--- config.mk ---
export PLATFORM = asap7
export DESIGN_NAME = pe_net_interface_flat
export DESIGN_NICKNAME = d
export VERILOG_FILES = /design/src/rtl/pe_net_interface_if.sv /design/src/rtl/pe_net_interface.sv /design/src/flat_wrapper.sv
export SDC_FILE = /design/constraint.sdc
export NUM_CORES = 1
export LEC_CHECK = 0
export BUFFER_PORTS_ARGS = -buffer_cell BUFx2_ASAP7_75t_R
export CAP_MARGIN = 20
export CORE_AREA = 1 1 23.8 24
export CORNER = WC
export CTS_CLUSTER_DIAMETER = 8
export DETAILED_ROUTE_END_ITERATION = 10
export DIE_AREA = 0 0 24.8 25
export HOLD_SLACK_MARGIN = 12.0
export PLACE_DENSITY = 0.66
export SLEW_MARGIN = 10
export SYNTH_ARGS = -nofsm -noshare
export SYNTH_HDL_FRONTEND = slang
export SYNTH_SLANG_ARGS = --single-unit
--- constraint.sdc ---
# times in ps, capacitances in fF
create_clock -name i_sclk -period 394 [get_ports i_sclk]
set_input_delay 0 -clock i_sclk [delete_from_list [all_inputs] [get_ports i_sclk]]
set_output_delay 0 -clock i_sclk [all_outputs]
set_load 1 [all_outputs]
--- src/rtl/pe_net_interface_if.sv ---
// Handshake bundle between a PE, its network interface, and one butterfly-tree leaf port.
// Signal names carry the direction as seen from the network interface (slave side).
interface pe_net_interface_if #(
    parameter int unsigned DataWidth = 36,
    parameter int unsigned AddrWidth = 4
);
    localparam int unsigned PayloadWidth = DataWidth - AddrWidth;

    // TX: PE -> interface -> network
    logic [PayloadWidth-1:0] i_pe_data;
    logic [AddrWidth-1:0]    i_pe_dest;
    logic                    i_pe_valid;
    logic                    o_pe_ready;
    logic [DataWidth-1:0]    o_data;
    logic                    o_data_valid;
    logic                    i_data_ready;

    // RX: network -> interface -> PE
    logic [DataWidth-1:0]    i_data;
    logic                    i_data_valid;
    logic                    o_data_ready;
    logic [PayloadWidth-1:0] o_pe_data;
    logic                    o_pe_valid;
    logic                    i_pe_ready;

    modport slave (
        input  i_pe_data, i_pe_dest, i_pe_valid, i_data_ready, i_data, i_data_valid, i_pe_ready,
        output o_pe_ready, o_data, o_data_valid, o_data_ready, o_pe_data, o_pe_valid
    );

    modport master (
        output i_pe_data, i_pe_dest, i_pe_valid, i_data_ready, i_data, i_data_valid, i_pe_ready,
        input  o_pe_ready, o_data, o_data_valid, o_data_ready, o_pe_data, o_pe_valid
    );
endinterface

--- src/rtl/pe_net_interface.sv ---
// PE network interface: TX flit packing FIFO and RX address-filtering FIFO with a
// saturating misroute counter. Both FIFOs are first-word-fall-through, no full bypass.
module pe_net_interface #(
    parameter int unsigned DataWidth     = 36,
    parameter int unsigned AddrWidth     = 4,
    parameter int unsigned MyAddr        = 0,
    parameter int unsigned FifoDepthLog2 = 2   // legal 1..6
) (
    input  logic                     i_sclk,
    input  logic                     i_reset,
    pe_net_interface_if.slave        bus,
    output logic [FifoDepthLog2:0]   o_tx_level,
    output logic [FifoDepthLog2:0]   o_rx_level,
    output logic [7:0]               o_misroute_count
);
    localparam int unsigned PayloadWidth = DataWidth - AddrWidth;
    localparam int unsigned PtrW         = FifoDepthLog2;
    localparam int unsigned LvlW         = FifoDepthLog2 + 1;
    localparam int unsigned Depth        = 1 << FifoDepthLog2;
    localparam logic [LvlW-1:0] DepthLvl = LvlW'(Depth);

    logic [DataWidth-1:0]    tx_mem_q [Depth];
    logic [PayloadWidth-1:0] rx_mem_q [Depth];

    logic [PtrW-1:0] tx_wr_q, tx_wr_d, tx_rd_q, tx_rd_d;
    logic [PtrW-1:0] rx_wr_q, rx_wr_d, rx_rd_q, rx_rd_d;
    logic [LvlW-1:0] tx_lvl_q, tx_lvl_d, rx_lvl_q, rx_lvl_d;
    logic [7:0]      mis_q, mis_d;
    // Holds both readys low during the first cycle after reset release.
    logic            run_q;

    logic tx_ready, tx_valid, tx_push, tx_pop;
    logic rx_ready, rx_valid, rx_accept, rx_match, rx_push, rx_drop, rx_pop;

    always_comb begin
        tx_ready  = run_q && (tx_lvl_q != DepthLvl);
        tx_valid  = (tx_lvl_q != '0);
        tx_push   = bus.i_pe_valid && tx_ready;
        tx_pop    = tx_valid && bus.i_data_ready;

        rx_ready  = run_q && (rx_lvl_q != DepthLvl);
        rx_valid  = (rx_lvl_q != '0);
        rx_accept = bus.i_data_valid && rx_ready;
        rx_match  = (bus.i_data[DataWidth-1 -: AddrWidth] == AddrWidth'(MyAddr));
        rx_push   = rx_accept && rx_match;
        rx_drop   = rx_accept && !rx_match;
        rx_pop    = rx_valid && bus.i_pe_ready;
    end

    always_comb begin
        tx_wr_d  = tx_push ? tx_wr_q + PtrW'(1) : tx_wr_q;
        tx_rd_d  = tx_pop  ? tx_rd_q + PtrW'(1) : tx_rd_q;
        tx_lvl_d = tx_lvl_q;
        unique case ({tx_push, tx_pop})
            2'b10:   tx_lvl_d = tx_lvl_q + LvlW'(1);
            2'b01:   tx_lvl_d = tx_lvl_q - LvlW'(1);
            default: tx_lvl_d = tx_lvl_q;
        endcase

        rx_wr_d  = rx_push ? rx_wr_q + PtrW'(1) : rx_wr_q;
        rx_rd_d  = rx_pop  ? rx_rd_q + PtrW'(1) : rx_rd_q;
        rx_lvl_d = rx_lvl_q;
        // A dropped flit never touches the level, so only push/pop matter here.
        unique case ({rx_push, rx_pop})
            2'b10:   rx_lvl_d = rx_lvl_q + LvlW'(1);
            2'b01:   rx_lvl_d = rx_lvl_q - LvlW'(1);
            default: rx_lvl_d = rx_lvl_q;
        endcase

        mis_d = (rx_drop && (mis_q != 8'hFF)) ? mis_q + 8'd1 : mis_q;
    end

    always_ff @(posedge i_sclk or negedge i_reset) begin
        if (!i_reset) begin
            tx_wr_q  <= '0;
            tx_rd_q  <= '0;
            tx_lvl_q <= '0;
            rx_wr_q  <= '0;
            rx_rd_q  <= '0;
            rx_lvl_q <= '0;
            mis_q    <= '0;
            run_q    <= 1'b0;
        end else begin
            tx_wr_q  <= tx_wr_d;
            tx_rd_q  <= tx_rd_d;
            tx_lvl_q <= tx_lvl_d;
            rx_wr_q  <= rx_wr_d;
            rx_rd_q  <= rx_rd_d;
            rx_lvl_q <= rx_lvl_d;
            mis_q    <= mis_d;
            run_q    <= 1'b1;
        end
    end

    // Storage needs no reset: the levels gate every read.
    always_ff @(posedge i_sclk) begin
        if (tx_push) tx_mem_q[tx_wr_q] <= {bus.i_pe_dest, bus.i_pe_data};
        if (rx_push) rx_mem_q[rx_wr_q] <= bus.i_data[PayloadWidth-1:0];
    end

    assign bus.o_pe_ready    = tx_ready;
    assign bus.o_data_valid  = tx_valid;
    assign bus.o_data        = tx_valid ? tx_mem_q[tx_rd_q] : '0;
    assign bus.o_data_ready  = rx_ready;
    assign bus.o_pe_valid    = rx_valid;
    assign bus.o_pe_data     = rx_valid ? rx_mem_q[rx_rd_q] : '0;
    assign o_tx_level        = tx_lvl_q;
    assign o_rx_level        = rx_lvl_q;
    assign o_misroute_count  = mis_q;
endmodule

--- src/flat_wrapper.sv ---
// flat-port wrapper written by rule: the top's interface ports become plain ports
module pe_net_interface_flat 
#(
    parameter int unsigned DataWidth     = 36,
    parameter int unsigned AddrWidth     = 4,
    parameter int unsigned MyAddr        = 0,
    parameter int unsigned FifoDepthLog2 = 2                
)
  (i_sclk, i_reset, o_tx_level, o_rx_level, o_misroute_count, bus_i_pe_data, bus_i_pe_dest, bus_i_pe_valid, bus_i_data_ready, bus_i_data, bus_i_data_valid, bus_i_pe_ready, bus_o_pe_ready, bus_o_data, bus_o_data_valid, bus_o_data_ready, bus_o_pe_data, bus_o_pe_valid);
  pe_net_interface_if #(.DataWidth(DataWidth), .AddrWidth(AddrWidth)) bus_i ();
  input  logic i_sclk;
  input  logic i_reset;
  output logic [FifoDepthLog2:0] o_tx_level;
  output logic [FifoDepthLog2:0] o_rx_level;
  output logic [7:0] o_misroute_count;
  input wire logic [$bits(bus_i.i_pe_data)-1:0] bus_i_pe_data;
  input wire logic [$bits(bus_i.i_pe_dest)-1:0] bus_i_pe_dest;
  input wire logic [$bits(bus_i.i_pe_valid)-1:0] bus_i_pe_valid;
  input wire logic [$bits(bus_i.i_data_ready)-1:0] bus_i_data_ready;
  input wire logic [$bits(bus_i.i_data)-1:0] bus_i_data;
  input wire logic [$bits(bus_i.i_data_valid)-1:0] bus_i_data_valid;
  input wire logic [$bits(bus_i.i_pe_ready)-1:0] bus_i_pe_ready;
  output wire logic [$bits(bus_i.o_pe_ready)-1:0] bus_o_pe_ready;
  output wire logic [$bits(bus_i.o_data)-1:0] bus_o_data;
  output wire logic [$bits(bus_i.o_data_valid)-1:0] bus_o_data_valid;
  output wire logic [$bits(bus_i.o_data_ready)-1:0] bus_o_data_ready;
  output wire logic [$bits(bus_i.o_pe_data)-1:0] bus_o_pe_data;
  output wire logic [$bits(bus_i.o_pe_valid)-1:0] bus_o_pe_valid;
  assign bus_i.i_pe_data = bus_i_pe_data;
  assign bus_i.i_pe_dest = bus_i_pe_dest;
  assign bus_i.i_pe_valid = bus_i_pe_valid;
  assign bus_i.i_data_ready = bus_i_data_ready;
  assign bus_i.i_data = bus_i_data;
  assign bus_i.i_data_valid = bus_i_data_valid;
  assign bus_i.i_pe_ready = bus_i_pe_ready;
  assign bus_o_pe_ready = bus_i.o_pe_ready;
  assign bus_o_data = bus_i.o_data;
  assign bus_o_data_valid = bus_i.o_data_valid;
  assign bus_o_data_ready = bus_i.o_data_ready;
  assign bus_o_pe_data = bus_i.o_pe_data;
  assign bus_o_pe_valid = bus_i.o_pe_valid;
  pe_net_interface #(.DataWidth(DataWidth), .AddrWidth(AddrWidth), .MyAddr(MyAddr), .FifoDepthLog2(FifoDepthLog2)) u_core (.i_sclk(i_sclk), .i_reset(i_reset), .bus(bus_i), .o_tx_level(o_tx_level), .o_rx_level(o_rx_level), .o_misroute_count(o_misroute_count));
endmodule
==> impl_metrics.env, run 1 <==
export IMPL_outcome="complete, but fails checks"
export IMPL_failed_checks="setup timing"
export IMPL_wl_m4_um=391
export IMPL_cpMaxStageDelayCell="DFFASRHQNx1"
export IMPL_synth_seq_cells=295
export IMPL_drc=0
export IMPL_grt_pass1_vias=14900
export IMPL_syn_area_um2=200
export IMPL_fin_crit_sh_pct=122
export IMPL_m2Wirelength_mm=1.80
export IMPL_skew_ps=15.8
export IMPL_max_slew_worst_pin_slew_ps=162
export IMPL_finalHoldViolations=0
export IMPL_pre_cts_slack_ps=-24.2
export IMPL_dr_pass1_iters=4
export IMPL_die_y_um=25
export IMPL_synth_distinct_cells=32
export IMPL_grt_pass1_wl_mm=7.15
export IMPL_p_seq_share_pct=34.5
export IMPL_fmax_ghz=2.08
export IMPL_synth_top_cells_by_area="DFFHQNx1 40%, NOR2x1 9.2%, NAND2x1 9.0%, AO21x1 8.5%, OA211x2 8.1%"
export IMPL_p_int_uw=2740
export IMPL_fin_setup_tns_ps=-13808
export IMPL_ant_nets=0
export IMPL_cp_start_kind="flop"
export IMPL_min_period_ps=481
export IMPL_p_clk_share_pct=18.0
export IMPL_multiInputGateArea_um2=104
export IMPL_rows=84
export IMPL_drt_initial_drc_count=318
export IMPL_vias=15700
export IMPL_placed_area_um2=227
export IMPL_synth_cells=1536
export IMPL_switching_share_pct=32.5
export IMPL_setup_violations=349
export IMPL_drive_above_1_share_pct=57.8
export IMPL_required_ps=394
export IMPL_maxSlewViolCount=0
export IMPL_wirelength_mm=4.82
export IMPL_overflow=0
export IMPL_clock_sinks=295
export IMPL_layout_setup_ws_ps=-87.1
export IMPL_p_sw_uw=1320
export IMPL_cp_max_fo=35
export IMPL_dr_wl_m3_mm=2.50
export IMPL_core_area_um2=516
export IMPL_slowest_delay_ps=113
export IMPL_die_area_um2=620
export IMPL_synth_area_leader_cell="DFFHQNx1"
export IMPL_p_total_uw=4060
export IMPL_clock_path_buffers=3
export IMPL_grt_max_degree=36
export IMPL_hp_class="input pin to flop"
export IMPL_rsz0062_at_grt="yes"
export IMPL_cp_arrival_ps=481
export IMPL_crit_type="flop to primary output"
export IMPL_cts_made_buffers=25
export IMPL_yosysTopAreaCellShare_pct=39.7
export IMPL_synth_warnings=1
export IMPL_detail_route_wl_per_cell_um=2.03
export IMPL_ios=164
export IMPL_nFillCells=2177
export IMPL_stdcell_area_um2=287
export IMPL_max_cap_violations=0
export IMPL_grtUsageTotal_pct=8.67
export IMPL_yosysSeqAreaShare_pct=44.1
export IMPL_gp_congestion=0.542
export IMPL_cts_root_buf="BUFx8"
export IMPL_maxSlewHeadroom_pct=49.3
export IMPL_syn_avg_cell_area_um2=0.130
export IMPL_p_comb_share_pct=47.5
export IMPL_syn_to_final_growth_pct=43.7
export IMPL_clk_pin_slew_ps=22
export IMPL_crit_chain="BUFx6f, OA211x2, OA21x2, BUFx2"
export IMPL_start_util_pct=38.7
export IMPL_final_nets=2264
export IMPL_die_x_um=24.8
export IMPL_ir_worst_vdd_uv=4620
export IMPL_power_density_mw_per_mm2=14200
export IMPL_clk_latency_ps=138
export IMPL_h_tree_depth=1
export IMPL_dp_hpwl_mm=2.80
export IMPL_cts_tree="built"
export IMPL_drt_vias_per_instance=6.64
export IMPL_regArea_um2=88.0
export IMPL_diodes=0
export IMPL_power_leakage_uw=4.02
export IMPL_endpoint_kind="primary output"
export IMPL_port_buffers=163
-- power groups by stage --
stage | combinational, uW | sequential (uW) | clock, uW
floorplan | 1330 | 1400 | 0
global placement | 1650 | 1410 | 0
detailed placement | 1660 | 1410 | 0
CTS | 1830 | 1390 | 739
global route | 2020 | 1420 | 762
finish | 1930 | 1400 | 731
-- sequential cells by signal, indices dropped and copies added, names as in the netlist --
signal,cells
u_core.tx_wr_q,2
u_core.o_misroute_count,8
u_core.rx_mem_q,128
u_core.rx_rd_q,2
u_core.o_rx_level,3
u_core.rx_wr_q,2
u_core.tx_rd_q,2
u_core.o_tx_level,3
u_core.tx_mem_q,144
u_core.run_q,1
-- synth_stat cells --
cell type	instances
OR5x1	1
TIEHIx1	1
BUFx6f	22
INVx4	1
BUFx3	12
NAND2x1	206
BUFx12f	8
NAND2x2	2
BUFx4f	4
AND3x1	14
OA21x2	138
OR4x1	3
AND4x1	2
AND4x2	2
NOR2x1	211
OA33x2	1
AO21x1	193
AND2x2	6
OR4x2	1
AO21x2	18
BUFx5	4
INVx1	163
AO211x2	1
OR3x1	4
INVx2	1
XNOR2x2	18
DFFHQNx1	272
AOI21x1	1
OA211x2	139
BUFx2	63
OR2x2	1
DFFASRHQNx1	23
-- what timing repair did --
action / in CTS / in global routing
hold buffers: 364 / 0
pin swaps: 8 / 15
endpoints found under the hold margin: 308 / 0
setup endpoints to repair: 251 / 354
cloned: 17 / 22
gates resized for setup: 135 / 185
setup buffers: 19 / 20
-- critical path, delay by kind of cell, from the launching register on --
kind	cells	cell delay, ps
compound gates	2	124
flops	1	113
buf+inv	2	83
-- routing by layer --
metal	global-route usage, %	share of wire, %
M3	19.0	52
M5	1.58	2.7
M6	0	0
M7	0	0
M4	1.93	8.1
M2	19.2	37
-- path summary, 6_finish.rpt --
check	depth (start not counted)	to	slack (ps)	start
setup reg to reg	9	u_core.rx_mem_q[1][1]	-60	u_core.o_rx_level[1]
max in group asynchronous	7	u_core.rx_rd_q[1]	312	i_reset
min in group asynchronous	7	u_core.o_misroute_count[6]	29	i_reset
hold reg to reg	2	u_core.rx_mem_q[3][13]	97	u_core.rx_mem_q[3][13]
hold / removal	7	u_core.rx_mem_q[3][23]	20	bus_i_data[34]
setup / recovery	4	bus_o_data[22]	-87	u_core.tx_rd_q[1]
-- final cells by class --
type	count	area share, %
Timing Repair Buffer	713	24.1
Clock inverter	17	1.30
Clock buffer	28	3.10
Inverter	165	2.54
Tap cell	168	1.71
Sequential cell	295	30.7
Multi-Input combinational cell	962	36.2
Tie cell	24	0.366
-- placed cells by master (no fill, tap or decap), drive strengths merged --
| cell type | netlist | final |
|---|---|---|
| AND2 | 6 | 6 |
| AND3 | 14 | 14 |
| AND4 | 4 | 4 |
| AO21 | 211 | 211 |
| AO211 | 1 | 1 |
| AOI21 | 1 | 1 |
| BUF | 113 | 741 |
| CKINVDC | 0 | 8 |
| DFFASRHQN | 23 | 23 |
| DFFHQN | 272 | 272 |
| INV | 165 | 174 |
| NAND2 | 208 | 208 |
| NOR2 | 211 | 211 |
| OA21 | 138 | 138 |
| OA211 | 139 | 139 |
| OA33 | 1 | 1 |
| OR2 | 1 | 1 |
| OR3 | 4 | 4 |
| OR4 | 4 | 4 |
| OR5 | 1 | 1 |
| TIEHI | 1 | 24 |
| XNOR2 | 18 | 18 |
-- stage by stage --
stage,util (%),cells,hold WS (ps)
after floorplan,-,1559,-28.2
after global placement,44.0,1896,39.7
after detailed placement,44.0,1896,39.7
after CTS,53.4,2339,13.2
after global routing,55.6,2372,17.9
final,55.6,2372,19.7
-- logic make-up after synthesis --
family / count (synthesis) / synth area share [%]
buffers and inverters: 278 / 9.60
xor gates and xnor gates: 18 / 1.45
AOI/OAI and AO/OA: 491 / 24.8
and+or+nand+nor: 453 / 20.0
DFF: 295 / 44.1
other: 1 / 0.0219
(Power assumes the default switching activity.)
==> run 2: changes to the inputs <==
--- a/config.mk
+++ b/config.mk
@@ -7,13 +7,15 @@
 export LEC_CHECK = 0
 export BUFFER_PORTS_ARGS = -buffer_cell BUFx2_ASAP7_75t_R
 export CAP_MARGIN = 20
+export CELL_PAD_IN_SITES_DETAIL_PLACEMENT = 1
+export CELL_PAD_IN_SITES_GLOBAL_PLACEMENT = 1
 export CORE_AREA = 1 1 23.8 24
 export CORNER = WC
 export CTS_CLUSTER_DIAMETER = 8
 export DETAILED_ROUTE_END_ITERATION = 10
 export DIE_AREA = 0 0 24.8 25
 export HOLD_SLACK_MARGIN = 12.0
-export PLACE_DENSITY = 0.66
+export PLACE_DENSITY = 0.78
 export SLEW_MARGIN = 10
 export SYNTH_ARGS = -nofsm -noshare
 export SYNTH_HDL_FRONTEND = slang
==> impl_metrics.env, run 2 (same netlist as run 1, synthesis figures left out) <==
export IMPL_outcome="complete, but fails checks"
export IMPL_failed_checks="setup timing"
export IMPL_ir_worst_vdd_uv=5230
export IMPL_worst_path_buf_inv=3
export IMPL_hp_class="input pin to flop"
export IMPL_stdcell_area_um2=303
export IMPL_h_tree_depth=1
export IMPL_drive_above_1_share_pct=62.7
export IMPL_skew_ps=18.0
export IMPL_pre_cts_slack_ps=-23.7
export IMPL_dp_hpwl_mm=2.93
export IMPL_drt_initial_drc_count=345
export IMPL_max_cap_violations=0
export IMPL_start_util_pct=38.7
export IMPL_final_cell_mix="509 x BUFx2, 272 x DFFHQNx1, 202 x NOR2x2"
export IMPL_fin_hold_ws_ps=16.8
export IMPL_top_register="u_core.tx_mem_q"
export IMPL_required_ps=394
export IMPL_overflow=0
export IMPL_endpoint_kind="primary output"
export IMPL_ios=164
export IMPL_crit_type="flop to primary output"
export IMPL_die_x_um=24.8
export IMPL_maxSlewHeadroom_pct=47.9
export IMPL_clk_pin_slew_ps=25
export IMPL_syn_to_final_growth_pct=52.0
export IMPL_clk_latency_ps=140
export IMPL_timing_critical_path_max_delay_family="compound AO/OA/AOI/OAI gates"
export IMPL_largest_reg_flops=144
export IMPL_fin_setup_tns_ps=-14735
export IMPL_port_buffers=163
export IMPL_fmax_ghz=2.03
export IMPL_placed_area_um2=226
export IMPL_max_slew_worst_pin_slew_ps=167
export IMPL_wirelength_mm=7.17
export IMPL_slowest_delay_ps=107
export IMPL_cts_made_buffers=26
export IMPL_final_common_cell="BUFx2"
export IMPL_rows=84
export IMPL_grtUsageTotal_pct=11.8
export IMPL_power_density_mw_per_mm2=14700
export IMPL_drc=0
export IMPL_vias=17600
export IMPL_final_core_util_pct=58.8
export IMPL_finalHoldViolations=0
export IMPL_grt_max_degree=37
export IMPL_cts_tree="built"
export IMPL_die_area_um2=620
export IMPL_cp_max_fo=23
export IMPL_rsz0062_at_grt="yes"
export IMPL_setup_violations=345
export IMPL_dr_pass1_iters=5
export IMPL_crit_chain="BUFx3, BUFx4f, OA211x2, OA21x2, BUFx3"
export IMPL_drt_vias_per_instance=7.35
export IMPL_clock_path_buffers=3
export IMPL_fin_crit_sh_pct=125
export IMPL_detail_route_wl_per_cell_um=3.00
export IMPL_cts_root_buf="BUFx8"
export IMPL_cp_arrival_ps=493
export IMPL_die_y_um=25
export IMPL_ant_nets=0
export IMPL_min_period_ps=493
export IMPL_maxSlewViolCount=0
export IMPL_power_leakage_uw=4.52
export IMPL_core_area_um2=516
export IMPL_gp_congestion=0.526
export IMPL_diodes=0
export IMPL_clock_sinks=295
export IMPL_cpMaxStageDelayCell="DFFASRHQNx1"
export IMPL_layout_setup_ws_ps=-98.8
export IMPL_cp_start_kind="flop"
export IMPL_cpMostUsedCell="BUFx3"
export IMPL_final_nets=2284
export IMPL_nFillCells=3345
export IMPL_grt_pass1_vias=16600
export IMPL_grt_pass1_wl_mm=9.28
## run 2: changes by cell type in the layout (fill, tap and decap cells not counted), moves of 3 or more
cell / change
INVx3: +4
BUFx12f: +54
BUFx2: -30
NAND2x2: +63
NAND2x1: -63
BUFx3: +4
INVx6: -4
NOR2x2: +32
BUFx10: +3
BUFx6f: -18
NOR2x1: -32
BUFx4f: +12
## run 2: report_power, final
part           internal [uW]  switching (uW)
logic                   1320             910
registers               1160             294
clock network            440             318
total                   2920            1520
## run 2: area by class of cell
cell class                 instances  area [um^2]  share of cell area [%]
clock inverter                    13         2.92                   0.962
timing repair buffer             732         79.9                    26.3
tie                               24         1.05                   0.346
clock buffer                      34         9.90                    3.26
multi-input combinational        962          109                    36.0
sequential                       295         88.0                    29.0
inverter                         165         7.33                    2.42
tap                              168         4.90                    1.62
## run 2: per-layer routing
| metal | GRT usage [%] | wire [um] |
|---|---|---|
| M2 | 24.3 | 2330 |
| M3 | 28.2 | 4030 |
| M4 | 1.68 | 580 |
| M5 | 2.15 | 229 |
| M6 | 0 | 0 |
| M7 | 0 | 2 |
## run 2: through the flow
stage,total power [uW],instances
6_report,4450,2393
5_1_grt,4560,2393
3_3_place_gp,3060,1889
2_1_floorplan,2730,1559
3_5_place_dp,3080,1889
4_1_cts,4170,2359
## run 2: worst reg2reg max path: stages, from the launching register on
cell	delay [ps]
DFFASRHQNx1	92
AND2x2	43
BUFx3	28
AO211x2	41
OR4x1	70
BUFx6f	36
BUFx12f	30
BUFx12f	33
NAND2x2	16
OA21x2	37
## run 2: repair_timing
item	CTS	global route
setup endpoints to repair	289	345
hold buffers	360	0
resized for setup	396	170
cloned	48	20
pin swaps	22	36
setup buffers	16	20
hold endpoints to repair	310	0
## run 2: final timing paths
check | from | endpoint | slack (ps) | depth (start not counted)
max | u_core.tx_rd_q[1] | bus_o_data[5] | -99 | 5
min | bus_i_pe_ready | u_core.rx_rd_q[1] | 17 | 6
max reg2reg | u_core.o_rx_level[0] | u_core.rx_mem_q[3][13] | -61 | 9
min reg2reg | u_core.rx_mem_q[3][25] | u_core.rx_mem_q[3][25] | 101 | 2
max in group asynchronous | i_reset | u_core.tx_wr_q[0] | 305 | 7
min in group asynchronous | i_reset | u_core.o_misroute_count[1] | 35 | 7
==> run 3: changes to the inputs <==
--- a/config.mk
+++ b/config.mk
@@ -7,7 +7,7 @@
 export LEC_CHECK = 0
 export BUFFER_PORTS_ARGS = -buffer_cell BUFx2_ASAP7_75t_R
 export CAP_MARGIN = 20
-export CELL_PAD_IN_SITES_DETAIL_PLACEMENT = 1
+export CELL_PAD_IN_SITES_DETAIL_PLACEMENT = 0
 export CELL_PAD_IN_SITES_GLOBAL_PLACEMENT = 1
 export CORE_AREA = 1 1 23.8 24
 export CORNER = WC
==> impl_metrics.env, run 3 (same netlist as run 1, synthesis figures left out) <==
export IMPL_cp_arrival_ps=474
export IMPL_failed_checks="setup timing"
export IMPL_grtUsagem2_pct=19.7
export IMPL_clk_pin_slew_ps=24
export IMPL_grtUsageTotal_pct=9.02
export IMPL_grt_use_m4_pct=1.52
export IMPL_power_leakage_uw=4.25
export IMPL_clock_sinks=295
export IMPL_rows=84
export IMPL_fin_crit_sh_pct=120
export IMPL_grt_pass1_vias=14900
export IMPL_dr_pass1_iters=4
export IMPL_required_ps=394
export IMPL_cp_max_fo=30
export IMPL_setup_violations=275
export IMPL_cp_start_kind="flop"
export IMPL_vias=15700
export IMPL_core_area_um2=516
export IMPL_pre_cts_slack_ps=-22.9
export IMPL_drc=0
export IMPL_die_x_um=24.8
export IMPL_final_core_util_pct=57.7
export IMPL_ant_nets=0
export IMPL_die_area_um2=620
export IMPL_dp_hpwl_mm=2.73
export IMPL_grt_m3_usage_pct=20.4
export IMPL_placed_area_um2=226
export IMPL_max_slew_worst_pin_slew_ps=165
export IMPL_final_cell_mix="530 x BUFx2, 272 x DFFHQNx1, 198 x NOR2x2"
export IMPL_fmax_ghz=2.11
export IMPL_crit_type="flop to primary output"
export IMPL_fin_hold_ws_ps=16.9
export IMPL_largest_reg_flops=144
export IMPL_m2Wirelength_mm=1.80
export IMPL_drt_vias_per_instance=6.60
export IMPL_rsz0062_at_grt="yes"
export IMPL_detail_route_wl_per_cell_um=2.04
export IMPL_fin_setup_tns_ps=-9996
export IMPL_final_common_cell="BUFx2"
export IMPL_final_nets=2262
export IMPL_dr_wl_m3_mm=2.57
export IMPL_max_cap_violations=0
export IMPL_cts_tree="built"
export IMPL_hp_class="input pin to flop"
export IMPL_outcome="complete, but fails checks"
export IMPL_diodes=0
export IMPL_start_util_pct=38.7
export IMPL_maxSlewHeadroom_pct=48.5
export IMPL_skew_ps=15.9
export IMPL_ios=164
export IMPL_die_y_um=25
export IMPL_cts_made_buffers=28
export IMPL_maxSlewViolCount=0
export IMPL_wl_m4_um=340
export IMPL_gp_congestion=0.526
export IMPL_port_buffers=163
export IMPL_grt_max_degree=37
export IMPL_drt_initial_drc_count=290
export IMPL_h_tree_depth=1
export IMPL_nFillCells=2232
export IMPL_min_period_ps=474
export IMPL_layout_setup_ws_ps=-80.3
export IMPL_stdcell_area_um2=297
export IMPL_top_register="u_core.tx_mem_q"
export IMPL_cts_root_buf="BUFx8"
export IMPL_power_density_mw_per_mm2=14200
export IMPL_grt_pass1_wl_mm=7.36
export IMPL_clk_latency_ps=141
export IMPL_clock_path_buffers=3
export IMPL_top_usage_layer="M3"
export IMPL_finalHoldViolations=0
export IMPL_overflow=0
export IMPL_drive_above_1_share_pct=61.9
export IMPL_syn_to_final_growth_pct=49.0
export IMPL_ir_worst_vdd_uv=6260
export IMPL_wirelength_mm=4.83
export IMPL_endpoint_kind="primary output"
-- run 3: cell count changes in the layout (fill, tap and decap cells not counted), moves of 3 or more --
cell	change
BUFx4	+4
BUFx6f	+5
BUFx12f	-35
INVx3	-4
NAND2x1	+7
INVx6	+4
NAND2x2	-7
BUFx4f	-3
NOR2x1	+4
BUFx2	+21
NOR2x2	-4
BUFx3	-20
-- run 3: layout make-up --
type,count,area [um^2],share of cell area (%)
tie,24,1.05,0.353
sequential,295,88.0,29.6
clock buffer,31,9.51,3.20
multi-input combinational,962,109,36.6
timing repair buffer,708,71.9,24.2
tap,168,4.90,1.65
clock inverter,21,5.83,1.96
inverter,165,7.33,2.47
-- run 3: power by group --
part           leakage [uW]  switching [uW]  total [uW]  internal [uW]
clock                 0.274             363         816            452
combinational          3.06             769        1970           1200
sequential            0.922             266        1420           1160
total                  4.25            1400        4210           2810
-- run 3: metrics by stage --
step,total power (uW),instances
finish,4210,2374
floorplan,2730,1559
global placement,3060,1889
CTS,4100,2358
global route,4350,2374
detailed placement,3070,1889
-- run 3: critical path: stages (launching register included) --
cell and delay (ps):
DFFASRHQNx1 95, BUFx4 87, NAND2x1 23, OA211x2 58, OA21x2 38, BUFx2 30
-- run 3: what timing repair did --
item / in CTS / in global routing
endpoints found under the setup margin: 324 / 334
hold buffers: 365 / 0
setup buffers: 17 / 8
pin swaps: 17 / 13
endpoints found under the hold margin: 311 / 0
gates resized for setup: 294 / 152
gates cloned: 35 / 14
-- run 3: worst paths after layout --
path                                               to  slack [ps]  depth (start not counted)                   start
max in group asynchronous           u_core.tx_wr_q[0]         318                          7                 i_reset
min in group asynchronous  u_core.o_misroute_count[6]          25                          7                 i_reset
max                                    bus_o_data[35]         -80                          5       u_core.tx_rd_q[0]
max reg2reg                     u_core.rx_mem_q[2][6]         -65                          8    u_core.o_rx_level[1]
min                              u_core.o_tx_level[0]          17                          5          bus_i_pe_valid
min reg2reg                    u_core.rx_mem_q[2][25]          99                          2  u_core.rx_mem_q[2][25]
-- run 3: layer usage --
metal | part of all wire [%] | up-vias
M7 | 0 | -
M6 | 0 | 0
M5 | 2.6 | 0
M4 | 7.0 | 139
M3 | 53 | 677
M2 | 37 | 8559
M1 | - | 6292
